### config.mk
export PLATFORM = ihp-sg13g2
export DESIGN_NAME = matrix_scroll_writer
export DESIGN_NICKNAME = d
export VERILOG_FILES = /design/src/rtl/matrix_scroll_writer.sv
export SDC_FILE = /design/constraint.sdc
export NUM_CORES = 1
export LEC_CHECK = 0
export ABC_AREA = 0
export BUFFER_PORTS_ARGS = -buffer_cell sg13g2_buf_2
export CORE_MARGIN = 20
export CORE_UTILIZATION = 50
export DETAILED_ROUTE_END_ITERATION = 8
export PLACE_DENSITY = 0.81
export SLEW_MARGIN = 20
export SYNTH_ARGS = -nofsm -noshare
export SYNTH_HDL_FRONTEND = slang
export SYNTH_SLANG_ARGS = --single-unit
export TNS_END_PERCENT = 10
### constraint.sdc
create_clock -name clk_i -period 1.65 [get_ports clk_i]
set_input_delay 0.33 -clock clk_i [delete_from_list [all_inputs] [get_ports clk_i]]
set_output_delay 0.33 -clock clk_i [all_outputs]
set_load 0.05 [all_outputs]
### src/rtl/matrix_scroll_writer.sv
// Scrolling frame source: streams NUM_COLS pattern-RAM columns into a dot-matrix
// column store each frame, then holds and advances the scroll offset by one column.
//
// state | meaning
// IDLE  | waiting for START with a non-zero pattern length
// CLEAR | clear strobe to the column store; column 0 address already on the RAM
// FETCH | read address for the current column presented to the RAM
// WRITE | RAM data valid; registered into the LOAD strobe
// HOLD  | frame written, counting hold cycles before the next offset step
module matrix_scroll_writer #(
    parameter int  NUM_COLS    = 32,
    parameter int  ROW_W       = 16,
    parameter int  ADDR_W      = 8,
    parameter int  HOLD_CYCLES = 1000,
    localparam int COL_W       = (NUM_COLS > 1) ? $clog2(NUM_COLS) : 1
) (
    input  logic              clk_i,
    input  logic              rst_n_i,
    input  logic              start_i,
    input  logic              stop_i,
    input  logic [ADDR_W-1:0] pat_len_i,
    output logic [ADDR_W-1:0] pat_addr_o,
    input  logic [ROW_W-1:0]  pat_data_i,
    output logic [COL_W-1:0]  column_id_o,
    output logic [ROW_W-1:0]  in_column_o,
    output logic              load_o,
    output logic              in_clr_o,
    output logic              busy_o,
    output logic              frame_done_o
);

    localparam int HCNT_W = (HOLD_CYCLES > 1) ? $clog2(HOLD_CYCLES) : 1;
    localparam logic [COL_W-1:0]  LAST_COL  = COL_W'(NUM_COLS - 1);
    localparam logic [HCNT_W-1:0] HOLD_LAST = HCNT_W'(HOLD_CYCLES - 1);

    typedef enum logic [2:0] {
        S_IDLE,
        S_CLEAR,
        S_FETCH,
        S_WRITE,
        S_HOLD
    } state_t;

    state_t state_q, state_d;

    logic [ADDR_W-1:0] len_q, len_d;
    logic [ADDR_W-1:0] offset_q, offset_d;
    logic [ADDR_W-1:0] ptr_q, ptr_d;
    logic [COL_W-1:0]  col_q, col_d;
    logic [HCNT_W-1:0] hold_cnt_q, hold_cnt_d;
    logic              stop_req_q, stop_req_d;

    logic [ADDR_W-1:0] pat_addr_q, pat_addr_d;
    logic [COL_W-1:0]  column_id_q, column_id_d;
    logic [ROW_W-1:0]  in_column_q, in_column_d;
    logic              load_q, load_d;
    logic              in_clr_q, in_clr_d;
    logic              busy_q, busy_d;
    logic              frame_done_q, frame_done_d;

    logic              start_ok;
    logic              last_col;
    logic              hold_done;
    logic              stop_pend;
    logic [ADDR_W-1:0] ptr_inc;
    logic [ADDR_W-1:0] offset_inc;

    // Increment modulo lim without ever forming offset+col; v is always < lim.
    function automatic logic [ADDR_W-1:0] wrap_inc(input logic [ADDR_W-1:0] v,
                                                   input logic [ADDR_W-1:0] lim);
        logic [ADDR_W:0] s;
        s = {1'b0, v} + (ADDR_W + 1)'(1);
        return (s == {1'b0, lim}) ? '0 : s[ADDR_W-1:0];
    endfunction

    assign start_ok   = start_i && (pat_len_i != '0);
    assign last_col   = (col_q == LAST_COL);
    assign hold_done  = (hold_cnt_q == HOLD_LAST);
    assign stop_pend  = stop_req_q || stop_i;
    assign ptr_inc    = wrap_inc(ptr_q, len_q);
    assign offset_inc = wrap_inc(offset_q, len_q);

    always_ff @(posedge clk_i or negedge rst_n_i) begin
        if (!rst_n_i) begin
            state_q <= S_IDLE;
        end else begin
            state_q <= state_d;
        end
    end

    always_comb begin
        state_d = state_q;
        unique case (state_q)
            S_IDLE:  if (start_ok) state_d = S_CLEAR;
            S_CLEAR: state_d = S_WRITE;
            S_FETCH: state_d = S_WRITE;
            S_WRITE: state_d = last_col ? S_HOLD : S_FETCH;
            S_HOLD:  if (hold_done) state_d = stop_pend ? S_IDLE : S_FETCH;
            default: state_d = S_IDLE;
        endcase
    end

    always_comb begin
        len_d        = len_q;
        offset_d     = offset_q;
        ptr_d        = ptr_q;
        col_d        = col_q;
        hold_cnt_d   = hold_cnt_q;
        stop_req_d   = stop_req_q;
        pat_addr_d   = pat_addr_q;
        column_id_d  = column_id_q;
        in_column_d  = in_column_q;
        load_d       = 1'b0;
        in_clr_d     = 1'b0;
        frame_done_d = 1'b0;
        busy_d       = (state_d != S_IDLE);

        if (state_q != S_IDLE && stop_i) begin
            stop_req_d = 1'b1;
        end

        unique case (state_q)
            S_IDLE: begin
                // START beats a simultaneous STOP, which then limits the run to one frame
                if (start_ok) begin
                    len_d      = pat_len_i;
                    offset_d   = '0;
                    col_d      = '0;
                    ptr_d      = '0;
                    pat_addr_d = '0;
                    in_clr_d   = 1'b1;
                    stop_req_d = stop_i;
                end
            end
            S_WRITE: begin
                load_d      = 1'b1;
                column_id_d = col_q;
                in_column_d = pat_data_i;
                if (last_col) begin
                    frame_done_d = 1'b1;
                    hold_cnt_d   = '0;
                end else begin
                    col_d      = col_q + COL_W'(1);
                    ptr_d      = ptr_inc;
                    pat_addr_d = ptr_inc;
                end
            end
            S_HOLD: begin
                if (hold_done) begin
                    if (stop_pend) begin
                        stop_req_d = 1'b0;
                    end else begin
                        offset_d   = offset_inc;
                        col_d      = '0;
                        ptr_d      = offset_inc;
                        pat_addr_d = offset_inc;
                    end
                end else begin
                    hold_cnt_d = hold_cnt_q + HCNT_W'(1);
                end
            end
            default: ;
        endcase
    end

    always_ff @(posedge clk_i or negedge rst_n_i) begin
        if (!rst_n_i) begin
            len_q        <= '0;
            offset_q     <= '0;
            ptr_q        <= '0;
            col_q        <= '0;
            hold_cnt_q   <= '0;
            stop_req_q   <= 1'b0;
            pat_addr_q   <= '0;
            column_id_q  <= '0;
            in_column_q  <= '0;
            load_q       <= 1'b0;
            in_clr_q     <= 1'b0;
            busy_q       <= 1'b0;
            frame_done_q <= 1'b0;
        end else begin
            len_q        <= len_d;
            offset_q     <= offset_d;
            ptr_q        <= ptr_d;
            col_q        <= col_d;
            hold_cnt_q   <= hold_cnt_d;
            stop_req_q   <= stop_req_d;
            pat_addr_q   <= pat_addr_d;
            column_id_q  <= column_id_d;
            in_column_q  <= in_column_d;
            load_q       <= load_d;
            in_clr_q     <= in_clr_d;
            busy_q       <= busy_d;
            frame_done_q <= frame_done_d;
        end
    end

    assign pat_addr_o   = pat_addr_q;
    assign column_id_o  = column_id_q;
    assign in_column_o  = in_column_q;
    assign load_o       = load_q;
    assign in_clr_o     = in_clr_q;
    assign busy_o       = busy_q;
    assign frame_done_o = frame_done_q;

endmodule

==> results of run 1 <==
[metal layers]
layer	up-vias	global-route usage (%)	share of wire [%]
Metal2	1427	19.2	54
Metal3	77	11.3	43
Metal4	0	0	2.4
Metal1	1630	-	-
Metal5	-	0	0
[final cells by class]
type	count	area (sq um)
Inverter	18	98.0
Clock inverter	12	65.3
Sequential cell	68	3330
Fill cell	646	4770
Timing Repair Buffer	111	945
Clock buffer	17	392
Multi-Input combinational cell	279	3020
[synth_stat cells, drive strengths merged (13+ instances only)]
cell type   n  share of area, %
nor2       31               3.4
nand2      34               3.7
dfrbpq     68                50
xnor2      14               3.0
nand3      22               3.0
inv        18               1.5
mux2       27               7.3
a21oi      13               1.8
nor3       14               1.9
o21ai      24               3.3
buf        17               3.4
[cells in the final DEF, fill, tap and decap left out, drive strengths merged, types with 13 or more instances in the layout]
cell type	Yosys	routed
o21ai	24	24
dfrbpq	68	68
nor3	14	14
mux2	27	27
nand3	22	22
buf	17	128
a21oi	13	13
xnor2	14	14
inv	18	30
nor2	31	31
nand2	34	34
[registers in the layout (all words and copies together), names as in the netlist]
register,cells
busy_o,1
pat_addr_o,8
load_o,1
in_column_o,16
in_clr_o,1
hold_cnt_q,10
col_q,5
len_q,8
stop_req_q,1
offset_q,8
column_id_o,5
state_q,3
frame_done_o,1
[power groups by stage]
stage / clock network, mW / logic (mW) / registers [mW]
3_5_place_dp: 0 / 0.112 / 2.18
5_1_grt: 1.33 / 0.119 / 2.16
6_report: 1.24 / 0.111 / 2.16
4_1_cts: 1.25 / 0.113 / 2.16
2_1_floorplan: 0 / 0.0113 / 2.22
3_3_place_gp: 0 / 0.110 / 2.18
[cells by family (layout without fill, tap and decap cells)]
family / after synthesis / after routing / synth area share, %
AND/OR/NAND/NOR: 163 / 163 / 22.5
flip-flops: 68 / 68 / 49.9
AO/OA/AOI/OAI: 63 / 63 / 9.80
buffers and inverters: 35 / 158 / 4.86
multiplexers: 27 / 27 / 7.34
XOR/XNOR: 26 / 26 / 5.65
[through the flow]
step	power, mW	instances	util, %
after floorplan	2.23	382	-
after global placement	2.29	475	58.5
after detailed placement	2.30	475	58.5
after CTS	3.53	504	62.1
after global routing	3.61	505	62.2
final	3.51	505	62.2
[worst paths after layout]
path,endpoint,slack [ns]
worst max register to register,pat_addr_o[0],0.14
worst min register to register,column_id_o[3],0.28
worst min-delay path,in_column_o[7],0.18
max in group asynchronous,frame_done_o,0.97
worst max-delay path,pat_addr_o[0],0.14
min in group asynchronous,pat_addr_o[7],0.24
[timing repair]
item,4_1_cts,5_1_grt
setup buffers,0,1
setup endpoints to repair,0,7
gates resized for setup,0,2
==> impl_metrics.json, run 1 <==
{
  "synth_cells": 382,
  "min_path_cells": 2,
  "pin_count": 61,
  "grt_pass1_wl_um": 20200,
  "avgSynthCellArea_sq_um": 17.5,
  "wl_metal3_um": 5510,
  "status": "finished, violations left",
  "drc_errors": 0,
  "switching_power_mw": 0.559,
  "timing.fmax_mhz": 663,
  "clock_latency_ns": 0.34,
  "yosysSeqAreaShare_pct": 49.9,
  "path_cells": "and3_1 -> nand2_1 -> o21ai_1 -> and4_1 -> nand3_1 -> buf_1 -> a22oi_1 -> o21ai_1",
  "violations": "fanout limit",
  "place_area_sq_um": 7390,
  "worstSetupStartpointType": "flip-flop",
  "worstPathMaxFanout": 8,
  "dr_total_vias": 3134,
  "power_frac_comb_pct": 3.2,
  "crit_start": "pat_addr_o[0]",
  "worst_path_most_repeated_cell": "o21ai_1",
  "grtUsageTotal_pct": 7.39,
  "diodes": 0,
  "crit_arrival_ns": 1.73,
  "tap-cell-count": 0,
  "p_per_area_nw_per_um2": 447,
  "setup_tns_ns": 0,
  "routed_wirelength_um": 12700,
  "relSlewSlack_pct": 91.0,
  "wl_metal2_um": 6910,
  "path_delay_family": "simple AND/OR/NAND/NOR gates",
  "cts_max_level": 4,
  "die_y_um": 156,
  "fin_area_sq_um": 7860,
  "clk_pin_slew_ns": 0.04,
  "die_w_um": 156,
  "crit_type": "flip-flop to flip-flop",
  "min_period_over_period_pct": 91.4,
  "hold_viol": 0,
  "synth.distinct_cells": 35,
  "place_hpwl_um": 9970,
  "layout-drive-gt1-share_pct": 18.0,
  "max-vdd-ir-drop_mv": 5.59,
  "pwr-share-clk_pct": 35.2,
  "rr_worst_depth": 8,
  "fp-row-count": 29,
  "finalSetupViolCount": 0,
  "die-area_sq_um": 24200,
  "cpMaxStageDelayCell": "and3_1",
  "ant_nets": 0,
  "cap_violations": 0,
  "min_from": "pat_data_i[7]",
  "dr.pass1.iters": 4,
  "cp_num_buf_inv": 1,
  "maxSlewViolCount": 0,
  "fin_crit_ns": 1.51,
  "hold_class": "input pin to flip-flop",
  "critPathRequiredTime_ns": 1.87,
  "cpPeakStageDelay_ns": 0.27,
  "cp.depth": 8,
  "fanout_violations": 1,
  "grt_max_degree": 17,
  "first_iter_violations": 144,
  "worst_slew_pin_slew_ns": 0.225,
  "syn_nets": 410,
  "synth_warnings": 1,
  "final.setup_skew_ns": 0.00447,
  "area_growth_pct": 17.7,
  "clock_path_buffers": 2,
  "preCtsSetupSlack_ns": 0.125,
  "setup_slack_ns": 0.142,
  "metal4WireLength_um": 300,
  "cts_sinks": 68,
  "antenna_found_initial": 0,
  "p_seq_share_pct": 61.6,
  "cts_inserted_buffers": 17,
  "start_util_pct": 52.9,
  "root_buffer": "buf_4",
  "power_leakage_nw": 345,
  "place.gp.congestion": 0.508,
  "port_buffers": 60,
  "swShare_pct": 15.9,
  "synthFlopType": "dfrbpq_1",
  "grt_overflow": 0,
  "grt_pass1_vias": 3240,
  "p_int_mw": 2.95,
  "core_sq_um": 12600,
  "cts_hold_buf": 0,
  "cts_tree": "built",
  "ys_seq_elements": 68,
  "r2r-start": "pat_addr_o[0]",
  "layout.nets": 523,
  "wl_per_cell_um": 25.2,
  "routed_via_density": 6.21,
  "netlist_area_sq_um": 6680,
  "crit_path_end_kind": "flip-flop",
  "holdWs_ns": 0.184
}
Note: power is estimated with default switching activity, not from simulation.
==> inputs of run 2 (changes only) <==
==> constraint.sdc (replaced) <==
create_clock -name clk_i -period 1.65 [get_ports clk_i]
set_input_delay 0.2475 -clock clk_i [delete_from_list [all_inputs] [get_ports clk_i]]
set_output_delay 0.2475 -clock clk_i [all_outputs]
set_load 0.1 [all_outputs]
==> run 2 against run 1 <==
Against the previous run:
- the flow still finishes with violations (fanout limit)
- maximum frequency fell by 4.7%
- combinational power rose by 32%
- via count fell by 0.35%
- critical path depth rose by 1
- global-route usage fell by 0.21 points
- final cell count fell by 0.40%
- power rose by 1.8%
- worst hold slack got worse by 0.077 ns
==> impl_metrics.json, run 2 (synthesis gave the netlist of run 1 again) <==
{
  "status": "finished, violations left",
  "min_period_over_period_pct": 95.9,
  "cts_sinks": 68,
  "finalPower_mw": 3.57,
  "cts_tree": "built",
  "fin_crit_ns": 1.58,
  "grt_pass1_wl_um": 19500,
  "preCtsSetupSlack_ns": 0.0563,
  "timing.fmax_mhz": 632,
  "clock_path_buffers": 2,
  "place_area_sq_um": 7320,
  "die-area_sq_um": 24200,
  "worst_slew_pin_slew_ns": 0.288,
  "grt_max_degree": 17,
  "max-vdd-ir-drop_mv": 8.84,
  "crit_path_end_kind": "flip-flop",
  "final_common_cell": "dfrbpq_1",
  "core_sq_um": 12600,
  "grtUsageTotal_pct": 7.18,
  "die_y_um": 156,
  "port_buffers": 60,
  "clk_pin_slew_ns": 0.03,
  "first_iter_violations": 161,
  "finalSetupViolCount": 0,
  "metal4WireLength_um": 340,
  "swShare_pct": 16.8,
  "antenna_found_initial": 0,
  "routed_via_density": 6.21,
  "largest_reg_flops": 16,
  "crit_type": "flip-flop to flip-flop",
  "switching_power_mw": 0.601,
  "place.gp.congestion": 0.494,
  "fin_area_sq_um": 7820,
  "setup_slack_ns": 0.0680,
  "crit_arrival_ns": 1.80,
  "area_growth_pct": 17.1,
  "worstPathMaxFanout": 7,
  "tap-cell-count": 0,
  "hold_viol": 0,
  "power_frac_comb_pct": 4.1,
  "seqCellArea_sq_um": 3340,
  "grt_overflow": 0,
  "fill_cells": 647,
  "cts_max_level": 4,
  "wl_per_cell_um": 24.9,
  "layout-drive-gt1-share_pct": 17.9,
  "diodes": 0,
  "p_seq_share_pct": 60.6,
  "routed_wirelength_um": 12500,
  "clock_latency_ns": 0.34,
  "relSlewSlack_pct": 88.5,
  "cap_violations": 0,
  "fp-row-count": 29,
  "dr_total_vias": 3123,
  "place_hpwl_um": 9720,
  "wl_metal3_um": 5200,
  "wl_metal2_um": 6990,
  "die_w_um": 156,
  "violations": "fanout limit",
  "multi_input_area_sq_um": 3020,
  "pin_count": 61,
  "start_util_pct": 52.9,
  "drc_errors": 0,
  "fanout_violations": 1,
  "dr.pass1.iters": 4,
  "fin_util_pct": 61.9,
  "layout_common_cells": "dfrbpq_1, buf_2, buf_1",
  "hold_class": "input pin to asynchronous set/reset pin",
  "cts_inserted_buffers": 17,
  "final.setup_skew_ns": 0.00563,
  "power_leakage_nw": 347,
  "worstSetupStartpointType": "flip-flop",
  "p_int_mw": 2.97,
  "root_buffer": "buf_4",
  "ant_nets": 0,
  "maxSlewViolCount": 0,
  "critPathRequiredTime_ns": 1.87,
  "setup_tns_ns": 0,
  "grt_pass1_vias": 3065,
  "pwr-share-clk_pct": 35.3,
  "p_per_area_nw_per_um2": 457,
  "layout.nets": 518
}
[run 2: changes by cell type in the layout (fill, tap and decap cells not counted)]
cell	delta
and4_1	+1
and4_2	-1
buf_4	-1
buf_8	-1
dfrbpq_1	-2
dfrbpq_2	+2
[run 2: final timing paths]
kind | start | end | slack, ns | depth (start not counted)
setup / recovery | hold_cnt_q[6] | pat_addr_o[7] | 0.07 | 9
hold / removal | rst_n_i | len_q[4] | 0.11 | 1
setup reg to reg | hold_cnt_q[6] | pat_addr_o[7] | 0.07 | 9
hold reg to reg | column_id_o[4] | column_id_o[4] | 0.29 | 2
max in group asynchronous | rst_n_i | in_column_o[4] | 1.02 | 3
min in group clk_i | pat_data_i[4] | in_column_o[4] | 0.11 | 2
[run 2: repair_timing]
item | 4_1_cts | 5_1_grt
hold buffers | 0 | 0
setup buffers | 0 | 2
endpoints found under the setup margin | 0 | 11
resized for setup | 0 | 3
[run 2: layer usage]
metal   track usage (%)  share of wire (%)
Metal4                0                2.7
Metal5                0              0.072
Metal3             10.5                 41
Metal2             19.3                 56
[run 2: layout make-up]
type,instances,share of cell area [%]
flip-flops and latches,68,42.7
multi-input cells,279,38.6
inverters,18,1.25
clock buffers,20,5.29
clock inverters,12,0.835
repair buffers,106,11.3
[run 2: critical path, stage by stage, from the launching register on]
cell,delay [ns]
dfrbpq_1,0.22
nand4_1,0.17
nor4_2,0.24
nand4_1,0.18
buf_2,0.13
and3_1,0.11
buf_1,0.16
nor4_2,0.14
nand2_1,0.08
nand3_1,0.05
[run 2: power groups by stage]
stage,Clock (mW),Sequential [mW],Combinational (mW)
2_1_floorplan,0,2.25,0.0116
3_3_place_gp,0,2.18,0.145
3_5_place_dp,0,2.18,0.148
4_1_cts,1.28,2.16,0.149
5_1_grt,1.35,2.16,0.155
6_report,1.26,2.16,0.147
[run 2: stage by stage]
step / std cells / hold slack, ns
4_1_cts: 501 / 0.0895
2_1_floorplan: 382 / 0.262
6_report: 503 / 0.106
3_5_place_dp: 469 / 0.278
5_1_grt: 503 / 0.0742
3_3_place_gp: 469 / 0.273
==> inputs of run 3 (changes only) <==
--- a/config.mk
+++ b/config.mk
@@ -10,5 +10,5 @@
 export CORE_MARGIN = 20
-export CORE_UTILIZATION = 50
+export CORE_UTILIZATION = 40
 export DETAILED_ROUTE_END_ITERATION = 8
-export PLACE_DENSITY = 0.81
+export PLACE_DENSITY = 0.68
 export SLEW_MARGIN = 20
==> constraint.sdc (replaced) <==
create_clock -name clk_i -period 1.65 [get_ports clk_i]
set_input_delay 0.165 -clock clk_i [delete_from_list [all_inputs] [get_ports clk_i]]
set_output_delay 0.165 -clock clk_i [all_outputs]
set_load 0.1 [all_outputs]
==> run 3 against run 2 <==
Against the previous run:
- the flow still finishes with violations (fanout limit)
- clock skew down 0.0013 ns
- core utilization down 12 points
- clock power about the same
- first-iteration DRC count up 11%
- clock-buffer cell count unchanged
- cell area up 3.0%
- maximum frequency up 2.3%
- critical path depth down 2
- global-route usage down 1.1 points
- register-to-register slack better by 0.04 ns
- largest cell class unchanged
==> impl_metrics.json, run 3 (synthesis gave the netlist of run 1 again) <==
{
  "status": "finished, violations left",
  "violations": "fanout limit",
  "drc_errors": 0,
  "place_hpwl_um": 9870,
  "grtUsageTotal_pct": 6.09,
  "clk_pin_slew_ns": 0.03,
  "relSlewSlack_pct": 88.0,
  "final.setup_skew_ns": 0.00429,
  "crit_type": "flip-flop to flip-flop",
  "max-vdd-ir-drop_mv": 7.76,
  "first_iter_violations": 178,
  "layout-drive-gt1-share_pct": 17.8,
  "area_growth_pct": 20.6,
  "worstPathMaxFanout": 8,
  "die_w_um": 169,
  "routed_wirelength_um": 12800,
  "wl_per_cell_um": 24.4,
  "grt_pass1_vias": 3159,
  "ant_nets": 0,
  "crit_arrival_ns": 1.75,
  "cap_violations": 0,
  "grt_pass1_wl_um": 19900,
  "fp-row-count": 33,
  "die_y_um": 169,
  "cpMaxStageDelayCell": "nand4_1",
  "layout.nets": 538,
  "preCtsSetupSlack_ns": 0.0538,
  "core_sq_um": 16000,
  "place_area_sq_um": 7400,
  "tap-cell-count": 0,
  "grt_max_degree": 17,
  "reg2reg_to": "offset_q[6]",
  "r2r_slack_ns": 0.10,
  "routed_via_density": 5.96,
  "diodes": 0,
  "fin_area_sq_um": 8050,
  "place.gp.congestion": 0.520,
  "worst_slew_pin_slew_ns": 0.300,
  "multi_input_area_sq_um": 3020,
  "clock_latency_ns": 0.33,
  "worstSetupStartpointType": "flip-flop",
  "finalSetupViolCount": 0,
  "critPathRequiredTime_ns": 1.85,
  "dr_total_vias": 3116,
  "final_common_cell": "buf_2",
  "antenna_found_initial": 0,
  "min_period_over_period_pct": 93.7,
  "fin_crit_ns": 1.55,
  "grt_overflow": 0,
  "p_per_area_nw_per_um2": 443,
  "seqCellArea_sq_um": 3340,
  "die-area_sq_um": 28600,
  "clock_path_buffers": 2,
  "crit_path_end_kind": "flip-flop",
  "root_buffer": "buf_4",
  "start_util_pct": 41.6,
  "layout_common_cells": "buf_2, dfrbpq_1, buf_1",
  "path_cells": "nand3_1 -> nor4_2 -> nand4_1 -> buf_1 -> a21o_1 -> or3_1 -> o21ai_1",
  "setup_slack_ns": 0.104,
  "fanout_violations": 1,
  "cts_max_level": 4,
  "hold_class": "input pin to flip-flop",
  "largest_reg_flops": 16,
  "path_delay_family": "simple AND/OR/NAND/NOR gates",
  "hold_viol": 0,
  "cts_sinks": 68,
  "rr_worst_depth": 7,
  "cpPeakStageDelay_ns": 0.26,
  "port_buffers": 60,
  "crit_start": "hold_cnt_q[0]",
  "pin_count": 61,
  "cp.depth": 7,
  "crit_end": "offset_q[6]",
  "timing.fmax_mhz": 647,
  "cts_tree": "built",
  "fill_cells": 913,
  "cts_inserted_buffers": 17,
  "power_leakage_nw": 547,
  "r2r-start": "hold_cnt_q[0]",
  "maxSlewViolCount": 0,
  "cp_num_buf_inv": 1,
  "dr.pass1.iters": 4,
  "holdWs_ns": 0.0274
}
## run 3: cell types whose count changed in the layout (fill, tap and decap cells not counted)
cell | previous run | this run
dlygate4sd3_1 | 0 | 9
buf_1 | 45 | 53
buf_2 | 64 | 67
## run 3: through the flow
step	setup TNS (ns)	utilization (%)	power, mW	std cells
2_1_floorplan	0	-	2.26	382
3_3_place_gp	0	46.1	2.33	478
3_5_place_dp	0	46.1	2.33	478
4_1_cts	0	49.1	3.59	510
5_1_grt	-0.00656	50.2	3.68	523
6_report	0	50.2	3.57	523
## run 3: cell type report
class	instances	share of cell area, %
Multi-Input combinational cell	279	37.5
Clock buffer	20	5.14
Sequential cell	68	41.4
Inverter	18	1.22
Clock inverter	12	0.811
Timing Repair Buffer	126	13.9
## run 3: worst min path at each step
stage                    from        endpoint  slack (ns)  depth (start not counted)
6_report        pat_data_i[7]  in_column_o[7]        0.03                          2
5_1_grt         pat_data_i[7]  in_column_o[7]       0.001                          2
4_1_cts         pat_data_i[4]  in_column_o[4]       0.004                          2
3_5_place_dp   column_id_o[4]  column_id_o[4]        0.28                          2
3_3_place_gp       stop_req_q      stop_req_q        0.27                          2
2_1_floorplan         rst_n_i          busy_o        0.26                          0
## run 3: layer usage
metal   vias to the layer above  GRT usage [%]  share of wire, %  wire (um)
Metal1                     1662              -                 -          -
Metal2                     1384           15.7                55       7020
Metal3                       70           9.43                42       5390
Metal4                        0              0               2.8        354
Metal5                        -              0                 0          0
## run 3: what timing repair did
action                                  CTS  global route
setup buffers                             0             4
endpoints found under the hold margin     0             9
hold buffers                              0             9
endpoints found under the setup margin    0            12
resized for setup                         0             0
## run 3: power breakdown
group | internal, mW | switching (mW)
Clock | 0.772 | 0.474
Sequential | 2.16 | 0.00567
Combinational | 0.0520 | 0.107
Total | 2.98 | 0.587
